--- config.mk ---
export PLATFORM = ihp-sg13g2
export DESIGN_NAME = onehot_strobe_decoder
export DESIGN_NICKNAME = d
export VERILOG_FILES = /design/src/rtl/onehot_strobe_decoder.sv
export SDC_FILE = /design/constraint.sdc
export NUM_CORES = 1
export LEC_CHECK = 0
export CAP_MARGIN = 20
export CORE_MARGIN = 20
export CORE_UTILIZATION = 35
export DETAILED_ROUTE_END_ITERATION = 8
export DONT_BUFFER_PORTS = 1
export SLEW_MARGIN = 20
export SYNTH_ARGS = -nofsm -noshare
export SYNTH_HDL_FRONTEND = slang
export SYNTH_SLANG_ARGS = --single-unit
--- constraint.sdc ---
create_clock -name clk -period 1.15 [get_ports clk]
set_input_delay 0.0575 -clock clk [delete_from_list [all_inputs] [get_ports clk]]
set_output_delay 0.0575 -clock clk [all_outputs]
set_load 0.01 [all_outputs]
--- src/rtl/onehot_strobe_decoder.sv ---
// Buffered, timed one-hot decoder: queued {code, hold} requests each drive line
// (1 << code) for max(hold,1) cycles, replayed back-to-back with no idle gap.
module onehot_strobe_decoder #(
  parameter  int IN_W   = 4,
  parameter  int DEPTH  = 4,
  parameter  int HOLD_W = 4,
  localparam int OUT_W  = 2**IN_W,
  localparam int LVL_W  = $clog2(DEPTH) + 1
) (
  input  logic              clk,
  input  logic              rst_n,
  input  logic              flush,
  input  logic              in_valid,
  output logic              in_ready,
  input  logic [IN_W-1:0]   in_code,
  input  logic [HOLD_W-1:0] in_hold,
  output logic [OUT_W-1:0]  out,
  output logic              out_valid,
  output logic [LVL_W-1:0]  level
);

  localparam int PTR_W = $clog2(DEPTH);
  localparam logic [PTR_W-1:0]  PTR_ONE  = {{(PTR_W-1){1'b0}}, 1'b1};
  localparam logic [HOLD_W-1:0] CNT_ONE  = {{(HOLD_W-1){1'b0}}, 1'b1};
  localparam logic [LVL_W-1:0]  LVL_ONE  = {{(LVL_W-1){1'b0}}, 1'b1};
  localparam logic [LVL_W-1:0]  FULL_LVL = LVL_W'(DEPTH);
  localparam logic [OUT_W-1:0]  OUT_ONE  = {{(OUT_W-1){1'b0}}, 1'b1};

  typedef enum logic {IDLE, ACTIVE} state_t;

  state_t            state_q, state_d;
  logic [HOLD_W-1:0] cnt_q, cnt_d;
  logic [OUT_W-1:0]  out_q, out_d;
  logic [LVL_W-1:0]  level_q, level_d;
  logic [PTR_W-1:0]  wr_ptr_q, wr_ptr_d;
  logic [PTR_W-1:0]  rd_ptr_q, rd_ptr_d;

  logic [IN_W-1:0]   code_mem [DEPTH];
  logic [HOLD_W-1:0] hold_mem [DEPTH];

  logic              empty, full, push, pop;
  logic [IN_W-1:0]   head_code;
  logic [HOLD_W-1:0] head_hold;

  assign empty     = (level_q == '0);
  assign full      = (level_q == FULL_LVL);
  assign in_ready  = !full && !flush;
  assign push      = in_valid && in_ready;
  // A pop happens when idle, or on the last cycle of the current strobe.
  assign pop       = !flush && !empty && ((state_q == IDLE) || (cnt_q == CNT_ONE));
  assign head_code = code_mem[rd_ptr_q];
  assign head_hold = hold_mem[rd_ptr_q];

  assign out       = out_q;
  assign out_valid = |out_q;
  assign level     = level_q;

  always_ff @(posedge clk) begin
    if (push) begin
      code_mem[wr_ptr_q] <= in_code;
      hold_mem[wr_ptr_q] <= in_hold;
    end
  end

  always_comb begin
    state_d  = state_q;
    cnt_d    = cnt_q;
    out_d    = out_q;
    level_d  = level_q;
    wr_ptr_d = wr_ptr_q;
    rd_ptr_d = rd_ptr_q;
    if (flush) begin
      state_d  = IDLE;
      cnt_d    = '0;
      out_d    = '0;
      level_d  = '0;
      wr_ptr_d = '0;
      rd_ptr_d = '0;
    end else begin
      if (push) begin
        wr_ptr_d = wr_ptr_q + PTR_ONE;
      end
      if (pop) begin
        rd_ptr_d = rd_ptr_q + PTR_ONE;
        out_d    = OUT_ONE << head_code;
        cnt_d    = (head_hold == '0) ? CNT_ONE : head_hold;
        state_d  = ACTIVE;
      end else if (state_q == ACTIVE) begin
        if (cnt_q == CNT_ONE) begin
          out_d   = '0;
          cnt_d   = '0;
          state_d = IDLE;
        end else begin
          cnt_d = cnt_q - CNT_ONE;
        end
      end
      case ({push, pop})
        2'b10:   level_d = level_q + LVL_ONE;
        2'b01:   level_d = level_q - LVL_ONE;
        default: level_d = level_q;
      endcase
    end
  end

  always_ff @(posedge clk or negedge rst_n) begin
    if (!rst_n) begin
      state_q  <= IDLE;
      cnt_q    <= '0;
      out_q    <= '0;
      level_q  <= '0;
      wr_ptr_q <= '0;
      rd_ptr_q <= '0;
    end else begin
      state_q  <= state_d;
      cnt_q    <= cnt_d;
      out_q    <= out_d;
      level_q  <= level_d;
      wr_ptr_q <= wr_ptr_d;
      rd_ptr_q <= rd_ptr_d;
    end
  end

endmodule
# == Word level (Yosys, flattened, before mapping) ==
# Memories as Yosys holds them, arrays and structs flattened.
# Index checks and enable logic that the tools add are counted.
# op_classes
n_bitwise,1
reduce_logical,17
eq_ne,4
add_sub_neg,5
shifts,1
mux,21
# ops
op,count
16-bit two-way mux,4
4-bit two-way mux,5
16-bit OR reduction,1
1-bit by 4-bit left shift with 16-bit output (first input constant),1
3-bit nonzero test,3
2-bit two-way mux,4
1-bit two-way mux,6
3-bit one-hot mux with 2 select lines,1
2-bit by 1-bit adder with 2-bit output (second input constant),2
4-bit by 1-bit == test with 1-bit output (second input constant),1
1-bit logical AND,4
4-bit logical NOT,1
2-bit nonzero test,2
4-bit by 1-bit subtractor with 4-bit output (second input constant),1
3-bit by 1-bit adder with 3-bit output (second input constant),1
3-bit == test (second input constant),1
1-bit logical NOT,3
3-bit logical NOT,1
3-bit two-way mux,1
3-bit by 1-bit subtractor with 3-bit output (second input constant),1
2-bit by 1-bit == test with 1-bit output (second input constant),1
2-bit == test (second input constant),1
2-bit AND reduction,1
1-bit logical OR,1
1-bit NOT,1
# word_totals
wordCells,57
output_inout_bits,21
input_bits,12
reg_bits,28
memories,2
mem_bits_rw,32
# memory_table
name,words,word_bits,rd,rd_ports_with_merged_regs,write_ports,line,source
code_mem,4,4,1,0,1,38,logic [IN_W-1:0] code_mem [DEPTH];
hold_mem,4,4,1,0,1,39,logic [HOLD_W-1:0] hold_mem [DEPTH];

# == Logic depth before layout (Yosys ltp) ==
# Gate-level depths: netlist of run 1.
# depth
ltp_word,7
ltp_mapped,7
mapped_depth_nobuf,5

# == Worst setup path before layout of run 1 ==
# Ideal clock, no wire load.
# synth_timing
path_type,reg-to-reg
from,"register level_q[0], in the netlist level[0]"
to,memory code_mem[0][0]
path_buffers,0
setup_time_ns,0.122
synth_period_minus_slack_ns,1.075
slack_ns,0.075
arrival_time_ns,0.953
required_ns,1.028
path_stages_with_launch,6
path_cell_list,dfrbpq_1 > nor2_2 > a21oi_2 > nand3_1 > nor2_2 > mux2_1
# synth_via
elab_chain_cells,6
# synth_rtl
element,line,source
from (decl),34,"logic [LVL_W-1:0] level_q, level_d;"
from (signal assigned),117,level_q <= level_d;
3-bit == test,46,assign full = (level_q == FULL_LVL);
1-bit logical NOT,47,assign in_ready = !full && !flush;
1-bit logical AND,47,
net in_ready,14,"output logic in_ready,"
1-bit logical AND,48,assign push = in_valid && in_ready;
1-bit two-way mux,59,if (push) begin
1-bit two-way mux (implied by the code),60,code_mem[wr_ptr_q] <= in_code;
to (decl),38,
# The timed path passes the listed nets, and every way through them passes these cells.

# == Final worst setup path of run 1 ==
# layout_timing
from,register cnt_q[3]
to,"register level_q[0], in the netlist level[0]"
# layout_via
elab_chain_cells,6
word_cells_on_any_way,8
cone_classes,eq/ne: 3; mux: 2; reduce/logical: 3
# layout_rtl
element,line,source
from (decl),32,"logic [HOLD_W-1:0] cnt_q, cnt_d;"
from (signal assigned),115,cnt_q <= cnt_d;
4-bit by 1-bit == test with 1-bit output *,50,assign pop = !flush && !empty && ((state_q == IDLE) || (cnt_q == CNT_ONE));
1-bit logical OR *,50,
1-bit logical AND *,50,
2-bit by 1-bit == test with 1-bit output / 2-bit == test (equally long branches),97,"case ({push, pop})"
3-bit one-hot mux with 2 select lines,97,
3-bit two-way mux,72,if (flush) begin
# Mark *: on every way between the ends. The rest lies on a longest branch, timed or not.
# A chain may end at the register's enable or synchronous reset.

==> results by group, run 1 <==
Synthesis
  – Synth unique cells: 33
  – Top cells by area, synth: dfrbpq_1 58%, mux2_1 12%, mux4_1 6.0%, o21ai_1 3.9%, nand2_1 3.3%
  – Syn Inst Count: 230
  – Ys Warns: 1
  – Synth top area share: 0.576
  – Seq/Total Area, Yosys: 0.576
  – Area of the mapped netlist: 5110 um2
  – Synthesized area per cell: 22.2 um2
  – FF+latch count, synth: 60
  – Top_reg_cell synth: dfrbpq_1
  – Cell taking the most area after synthesis: dfrbpq_1

Worst hold path
  – Hold_sp: in_valid
  – Type of the most critical hold path: input pin to flop
  – WHS Endpoint: level[1]
  – Cells on Worst Hold Path: 4

CTS
  – H-tree Lvls: 4
  – CTS tree: done
  – Worst-path clk slew: 30 ps
  – TritonCTS Buffers: 17
  – Clock sink count: 60
  – Clock root cell: buf_4
  – Clk buf depth: 2
  – Clock insertion delay at the later pin of the skew report: 330 ps

GRT
  – Total Routing Usage GR: 0.0466
  – Metal3 Use GR: 0.0773
  – First-pass GRT wire length: 13400 um
  – Antenna violations before repair: 0
  – Overflow after GRT: 0
  – Metal2 Use GR: 0.113
  – GRT Metal4 Usage: 0
  – GR peak layer: Metal2
  – Vias in the first global route: 2083
  – Pin count of the biggest net entering global routing: 29

Run status
  – Violated checks: fanout limit
  – Result of the run: finished, violations left

Routing
  – DRT antenna net count: 0
  – Vias per cell: 6.18
  – Routed WL: 8730 um
  – First-pass DRT Iterations: 4
  – Via count: 1939
  – Initial drt markers: 95
  – Avg WL per Cell: 27.8 um
  – DRC Markers: 0

Worst setup path
  – Reg-to-reg startpoint: cnt_q[3]
  – R2R depth: 7
  – Setup CP Type: flop to flop
  – Crit Path Max Fanout: 6
  – WP data required: 1340 ps
  – Reg2reg end: level[0]
  – CP Capture Type: flop
  – Critical path arrival: 1320 ps
  – Register-to-register setup slack: 20 ps
  – CP startpoint kind: flop

STA
  – Slew headroom: 0.905
  – Fmax: 0.888 GHz
  – Final setup viols: 0
  – Clock skew: 3.29 ps
  – RSZ-0062 raised after global routing: true
  – Fin. Hold Viols: 0
  – Crit path time final: 1130 ps
  – Actual slew at the worst max-slew pin: 237 ps
  – Final Max Slew Viols: 0
  – Tcrit/Tclk final: 0.980
  – Max-fanout violation count: 1

Finish
  – Area Overhead vs Synth: 19.2%
  – Fillers: 829
  – Post-route insts no fill: 314
  – Final nets: 324
  – Ant diodes: 0
  – Share of cells above drive strength 1: 0.127
  – Final Util: 0.431

Power and ir drop
  – Peak VDD IR: 0.00871 V
  – Pleak: 540 nW
  – Pwr/cell area: 946 nW/um2

Floorplan
  – Rows: 31
  – N_taps: 0
  – Initial Util: 0.362
  – Die Area: 25900 um2
  – Core ar.: 14100 um2
  – Ports: 33
  – Die width: 161 um
  – Chip Height: 161 um

Placed design
  – # port buffers: 0
  – GP Congestion: 0.494
  – Post-DP HPWL: 6020 um
  – Placed cell count: 271

Flow run
  – MaxCap Viol Count: 0
## where the power goes
group,internal (mW),switching (mW)
logic,0.405,0.311
clock network,1.06,0.595
registers,3.26,0.134
total,4.72,1.04
## layer usage
layer / wire length [um] / up-vias
Metal4: 176 / 0
Metal3: 3930 / 27
Metal1: - / 1018
Metal5: 0 / -
Metal2: 4630 / 894
## area by class of cell
cell class	count	area (um2)	area share
sequential	60	2940	0.484
multi-input combinational	154	2000	0.329
timing repair buffer	44	474	0.0778
clock buffer	17	392	0.0644
tie	32	232	0.0382
clock inverter	4	21.8	0.00358
inverter	3	16.3	0.00268
## flip-flops by register name (all words and copies together), names as in the netlist
name      count
hold_mem     16
wr_ptr_q      2
cnt_q         4
level         3
code_mem     16
out          16
rd_ptr_q      2
state_q       1
## repair_timing
| item | in CTS | in global routing |
|---|---|---|
| endpoints found under the setup margin | 0 | 20 |
| hold buffers | 11 | 0 |
| setup buffers | 0 | 5 |
| gates resized for setup | 0 | 6 |
| endpoints found under the hold margin | 73 | 0 |
## worst max-delay path by stage
stage                      startpoint        endpoint  slack, ps  cells past startpoint
after floorplan              level[0]  code_mem[0][0]         80                      5
after CTS                    cnt_q[1]        level[0]         10                      7
after detailed placement     cnt_q[1]        level[0]         30                      7
final                        cnt_q[3]        level[0]         20                      7
after global placement    rd_ptr_q[0]        cnt_q[0]         50                      5
after global routing         cnt_q[3]        level[0]        -80                      7
## cells by family after synthesis
group	after synthesis	synth area share
and+or+nand+nor	76	0.134
other	1	0.00142
DFF	60	0.576
buffers and inverters	15	0.0327
AOI/OAI and AO/OA	30	0.0576
muxes	43	0.184
xor gates and xnor gates	5	0.0142
## cells in the mapped netlist (2+ instances only)
cell type and n:
a21oi_1 4, a21oi_2 2, a221oi_1 2, buf_1 2, buf_2 5, buf_4 3, buf_8 2, dfrbpq_1 60
inv_1 3, mux2_1 34, mux4_1 8, nand2_1 23, nand2b_1 5, nand3_1 6, nand3b_1 4, nand4_1 3
nor2_1 8, nor2_2 3, nor2b_1 2, nor3_1 8, nor4_1 4, o21ai_1 22, or2_1 4, xnor2_1 3
xor2_1 2
## through the flow
stage / TNS, ps / hold slack [ps] / total power, mW / cell area, um2 / setup slack, ps
2_1_floorplan: 0 / 155 / 3.92 / 5330 / 75.5
3_3_place_gp: 0 / 128 / 4.04 / 5370 / 54.9
3_5_place_dp: 0 / 130 / 4.06 / 5370 / 28.9
4_1_cts: 0 / 6.98 / 5.77 / 5960 / 11.3
5_1_grt: -209 / 17.5 / 5.98 / 6080 / -82.0
6_report: 0 / 11.2 / 5.76 / 6080 / 23.5
## cell usage in the layout, fill, tap and decap left out, types with 3 or more instances in the layout
cell type      instances
dfrbpq_1              57
mux2_1                34
tiehi                 32
nand2_1               23
buf_1                 23
o21ai_1               22
buf_8                 17
dlygate4sd3_1         11
mux4_1                 8
nor2_1                 8
nor3_1                 8
inv_1                  7
nand3_1                6
nand2b_1               5
buf_4                  5
buf_2                  5
or2_1                  4
a21oi_1                4
nand3b_1               4
nor2_2                 3
nor4_1                 3
nand4_1                3
xnor2_1                3
dfrbpq_2               3
## worst max-delay path: stages (launching register included)
cell and delay (ps):
dfrbpq_2 190, or2_1 100, o21ai_1 150, buf_2 160
buf_8 90, nand2b_1 60, nand3b_1 90, a221oi_1 140
(Power assumes the default switching activity.)
==> inputs of run 2 (changes only) <==
- CORE_UTILIZATION: 35 -> 40
==> run 2 against run 1 <==
Effect of this change:
- the flow finishes with violations (hold timing, fanout limit)
- core utilization up 6.1 points
- first-iteration DRC count fell by 15%
- highest routed layer unchanged
- hold slack worse by 240 ps
- critical path depth unchanged
- via count shrank 1.8%
- clock skew up 2.7 ps
==> results by group, run 2 (synthesis gave the netlist of run 1 again) <==
Run status
  – Result of the run: finished, violations left
  – Violated checks: hold timing, fanout limit

Finish
  – Area Overhead vs Synth: 19.2%
  – Commonest non-fill, non-tap cells in the layout: 57 x dfrbpq_1, 34 x mux2_1, 32 x tiehi, 23 x nand2_1, 22 x o21ai_1
  – Most common cell after layout, fill and taps aside: dfrbpq_1
  – Ant diodes: 0
  – Multi-input logic area: 2000 um2
  – Post-route insts no fill: 311
  – Share of cells above drive strength 1: 0.151
  – Final nets: 321
  – Fillers: 708
  – Register Area: 2940 um2

Placed design
  – Placed cell count: 268
  – Post-DP HPWL: 5810 um
  – Placement Setup Slack: -19.7 ps
  – # port buffers: 0
  – GP Congestion: 0.493

Worst hold path
  – WHS Endpoint: level[1]
  – Cells on Worst Hold Path: 1
  – Hold_sp: flush
  – Type of the most critical hold path: input pin to flop

Routing
  – Routed WL: 8290 um
  – DRC Markers: 0
  – Vias per cell: 6.13
  – Initial drt markers: 81
  – Via count: 1905
  – Avg WL per Cell: 26.7 um
  – First-pass DRT Iterations: 4
  – DRT antenna net count: 0

Flow run
  – MaxCap Viol Count: 0

STA
  – Crit path time final: 1140 ps
  – Fin. Hold Viols: 14
  – Slew headroom: 0.910
  – Final setup viols: 0
  – Clock skew: 6.00 ps
  – Tcrit/Tclk final: 0.993
  – Final Max Slew Viols: 0
  – Actual slew at the worst max-slew pin: 225 ps
  – Smallest hold slack: -224 ps
  – Max-fanout violation count: 1
  – RSZ-0062 raised after global routing: true
  – Fmax: 0.876 GHz
  – TNS Setup: 0 ps
  – Setup slack after layout: 8.00 ps

GRT
  – Overflow after GRT: 0
  – Vias in the first global route: 1918
  – Total Routing Usage GR: 0.0496
  – First-pass GRT wire length: 12800 um
  – Antenna violations before repair: 0
  – Pin count of the biggest net entering global routing: 29

CTS
  – Clock sink count: 60
  – Clk buf depth: 2
  – Cts hold-fix bufs: 9
  – Clock root cell: buf_4
  – Clock insertion delay at the later pin of the skew report: 330 ps
  – CTS tree: done
  – Worst-path clk slew: 30 ps
  – TritonCTS Buffers: 17
  – H-tree Lvls: 4

Floorplan
  – Die Area: 23400 um2
  – Ports: 33
  – Die width: 153 um
  – Initial Util: 0.413
  – Core ar.: 12400 um2
  – Chip Height: 153 um
  – Rows: 29
  – N_taps: 0

Worst setup path
  – CP startpoint kind: flop
  – R2R depth: 7
  – Reg-to-reg startpoint: cnt_q[3]
  – Critical path arrival: 1340 ps
  – Crit Path Max Fanout: 4
  – Register-to-register setup slack: 8 ps
  – CP Capture Type: flop
  – Reg2reg end: out[2]
  – WP data required: 1340 ps
  – Setup CP Type: flop to flop

Power and ir drop
  – Pwr/cell area: 947 nW/um2
  – Peak VDD IR: 0.0117 V
  – Tot Pwr: 5.76 mW
  – Pleak: 428 nW
[run 2: cell count changes in the layout (fill, tap and decap cells not counted)]
cell,change
buf_8,+2
buf_2,+5
dlygate4sd3_1,-2
buf_1,-8
[run 2: worst max-delay path by stage]
stage	from	to
floorplan	level[0]	code_mem[0][0]
CTS	cnt_q[2]	level[0]
finish	cnt_q[3]	out[2]
detailed placement	cnt_q[2]	level[0]
global route	cnt_q[2]	out[2]
global placement	cnt_q[2]	level[0]
[run 2: what timing repair did]
action	in CTS	in global routing
cloned	0	0
gates resized for setup	1	10
pin swaps	0	10
endpoints found under the setup margin	4	21
hold endpoints to repair	75	14
setup buffers	2	8
[run 2: worst max-delay path, cell delays in order (launching register included)]
cell and delay [ps]:
dfrbpq_1 190, or2_1 110, o21ai_1 100, buf_1 110, buf_2 90, nand2_2 60, or3_1 230, o21ai_1 120
[run 2: layout make-up]
type,instances,area share
flip-flops and latches,60,0.484
multi-input cells,154,0.329
repair buffers,41,0.0781
tie cells,32,0.0382
clock inverters,4,0.00358
clock buffers,17,0.0644
inverters,3,0.00268
[run 2: metrics by stage]
step | instance area (um2) | hold WS [ps] | util
final | 6090 | -224 | 0.492
after global routing | 6090 | -257 | 0.492
after CTS | 5930 | -235 | 0.480
after detailed placement | 5350 | 123 | 0.433
after global placement | 5350 | 122 | 0.433
after floorplan | 5330 | 155 | -
[run 2: routing by layer]
layer	vias up	wire length, um	GRT usage
Metal1	1003	-	-
Metal2	882	4690	0.131
Metal3	20	3530	0.0747
Metal4	0	66	0
Metal5	-	0	0
[run 2: report_power, final]
group          internal, mW  total (mW)  switching, mW
combinational         0.420       0.726          0.306
clock                  1.06        1.65          0.593
sequential             3.26        3.39          0.131
==> inputs of run 3 (changes only) <==
==> constraint.sdc (replaced) <==
create_clock -name clk -period 1.15 [get_ports clk]
set_input_delay 0.0575 -clock clk [delete_from_list [all_inputs] [get_ports clk]]
set_output_delay 0.0575 -clock clk [all_outputs]
set_load 0.005 [all_outputs]
==> run 3 against run 2 <==
Effect of this change:
- the flow finishes with violations (fanout limit)
- register-to-register slack is essentially flat
- core utilization grew 0.059 points
- design area grew 0.12%
- non-clock buffer count is 4 higher
- via count fell by 0.37%
- final cell count grew 1.3%
- combinational power down 2%
- sequential power about the same
- sequential share of layout area decreased by 0.087 points
- wire length grew 2.6%
- clock skew decreased by 2.8 ps
- critical endpoint is now level[0]
- largest cell class unchanged
- largest power group unchanged
- highest routed layer unchanged
==> results by group, run 3 (synthesis gave the netlist of run 1 again) <==
Finish
  – Commonest non-fill, non-tap cells in the layout: 58 x dfrbpq_1, 34 x mux2_1, 32 x tiehi, 23 x nand2_1, 22 x o21ai_1
  – Most common cell after layout, fill and taps aside: dfrbpq_1
  – Final nets: 325
  – Area Overhead vs Synth: 19.3%
  – Share of cells above drive strength 1: 0.140
  – Post-route insts no fill: 315
  – Ant diodes: 0

Routing
  – First-pass DRT Iterations: 4
  – DRC Markers: 0
  – Routed WL: 8510 um
  – Avg WL per Cell: 27.0 um
  – Initial drt markers: 73
  – Via count: 1898
  – Vias per cell: 6.03
  – DRT antenna net count: 0

STA
  – Actual slew at the worst max-slew pin: 257 ps
  – Setup slack after layout: 3.68 ps
  – Crit path time final: 1150 ps
  – Max-fanout violation count: 1
  – Tcrit/Tclk final: 0.997
  – Slew headroom: 0.897
  – Fin. Hold Viols: 0
  – Final setup viols: 0
  – RSZ-0062 raised after global routing: true
  – Fmax: 0.872 GHz
  – Clock skew: 3.17 ps
  – Final Max Slew Viols: 0

CTS
  – Clock root cell: buf_4
  – CTS tree: done
  – Clock insertion delay at the later pin of the skew report: 330 ps
  – Worst-path clk slew: 30 ps
  – Clk buf depth: 2
  – H-tree Lvls: 4
  – Clock sink count: 60
  – TritonCTS Buffers: 17

Floorplan
  – Chip Height: 153 um
  – Die width: 153 um
  – Core ar.: 12400 um2
  – Ports: 33
  – Rows: 29
  – Die Area: 23400 um2
  – N_taps: 0
  – Initial Util: 0.413

Placed design
  – GP Congestion: 0.493
  – Post-DP HPWL: 5800 um
  – Placed cell count: 268
  – # port buffers: 0
  – Placement Setup Slack: -0.00555 ps

Worst setup path
  – CP Capture Type: flop
  – CP max stage delay: 180 ps
  – Critical path arrival: 1330 ps
  – Reg2reg end: level[0]
  – Crit-path cells: or2_1 > o21ai_1 > buf_2 > buf_1 > nand2b_1 > nand3b_1 > a221oi_1
  – Reg-to-reg startpoint: cnt_q[2]
  – Setup CP Type: flop to flop
  – Crit Path Max Fanout: 6
  – CP max-delay cell: dfrbpq_2
  – Register-to-register setup slack: 4 ps
  – WP data required: 1340 ps
  – R2R depth: 7
  – CP startpoint kind: flop

GRT
  – Overflow after GRT: 0
  – Antenna violations before repair: 0
  – Total Routing Usage GR: 0.0496
  – Pin count of the biggest net entering global routing: 29
  – Vias in the first global route: 1943
  – First-pass GRT wire length: 12900 um

Power and ir drop
  – Comb power frac: 0.124
  – Seq pwr share: 0.588
  – Peak VDD IR: 0.0113 V
  – Switching power: 1.03 mW
  – Sw frac: 0.180
  – Pwr/cell area: 944 nW/um2
  – Pleak: 430 nW
  – Clk pwr share: 0.287
  – Tot Pwr: 5.75 mW
  – Internal: 4.72 mW

Flow run
  – MaxCap Viol Count: 0

Run status
  – Result of the run: finished, violations left
  – Violated checks: fanout limit

Worst hold path
  – Type of the most critical hold path: input pin to flop
  – Cells on Worst Hold Path: 4
  – Hold_sp: in_valid
  – WHS Endpoint: level[1]
[run 3: worst max path at each step]
| stage | startpoint | to | slack [ps] | cells after the start |
|---|---|---|---|---|
| after detailed placement | cnt_q[2] | level[0] | -0.006 | 7 |
| after floorplan | level[0] | code_mem[0][0] | 120 | 5 |
| after global routing | flush | out[7] | -60 | 8 |
| after CTS | cnt_q[2] | level[1] | 0.4 | 7 |
| after global placement | cnt_q[2] | level[0] | 50 | 7 |
| final | cnt_q[2] | level[0] | 4 | 7 |
[run 3: final cells by class]
class / count / area [um2]
flip-flops and latches: 60 / 2940
inverters: 3 / 16.3
repair buffers: 45 / 490
clock inverters: 4 / 21.8
tie cells: 32 / 232
clock buffers: 17 / 392
multi-input cells: 154 / 2000
fillers: 693 / 6270
[run 3: per-layer routing]
| layer | global-route usage | wire length [um] | vias up |
|---|---|---|---|
| Metal1 | - | - | 1015 |
| Metal5 | 0 | 0 | - |
| Metal3 | 0.0779 | 3750 | 17 |
| Metal4 | 0 | 118 | 0 |
| Metal2 | 0.127 | 4640 | 866 |
[run 3: repair_timing]
item | in CTS | in global routing
gates resized for setup | 0 | 7
pin swaps | 0 | 5
endpoints found under the setup margin | 1 | 25
hold endpoints to repair | 75 | 0
hold buffers | 11 | 0
setup buffers | 1 | 8
[run 3: power by group through the flow]
stage	combinational (mW)	sequential, mW	clock, mW
2_1_floorplan	0.549	3.36	0
3_3_place_gp	0.611	3.41	0
3_5_place_dp	0.624	3.41	0
4_1_cts	0.683	3.39	1.69
5_1_grt	0.780	3.40	1.77
6_report	0.715	3.38	1.65
[run 3: metrics by stage]
stage | hold slack [ps] | util | cell area, um2 | TNS (ps)
floorplan | 155 | - | 5330 | 0
global placement | 122 | 0.433 | 5350 | 0
detailed placement | 121 | 0.433 | 5350 | -0.00555
CTS | 9.00 | 0.481 | 5950 | 0
global route | 40.4 | 0.493 | 6090 | -362
finish | 22.5 | 0.493 | 6090 | 0
[run 3: worst max-delay path, delay by kind of cell, from the launching register on]
family,cells,cell delay (ps)
AND/OR/NAND/NOR,3,270
flip-flops,1,180
AO/OA/AOI/OAI,2,260
buffers and inverters,2,280
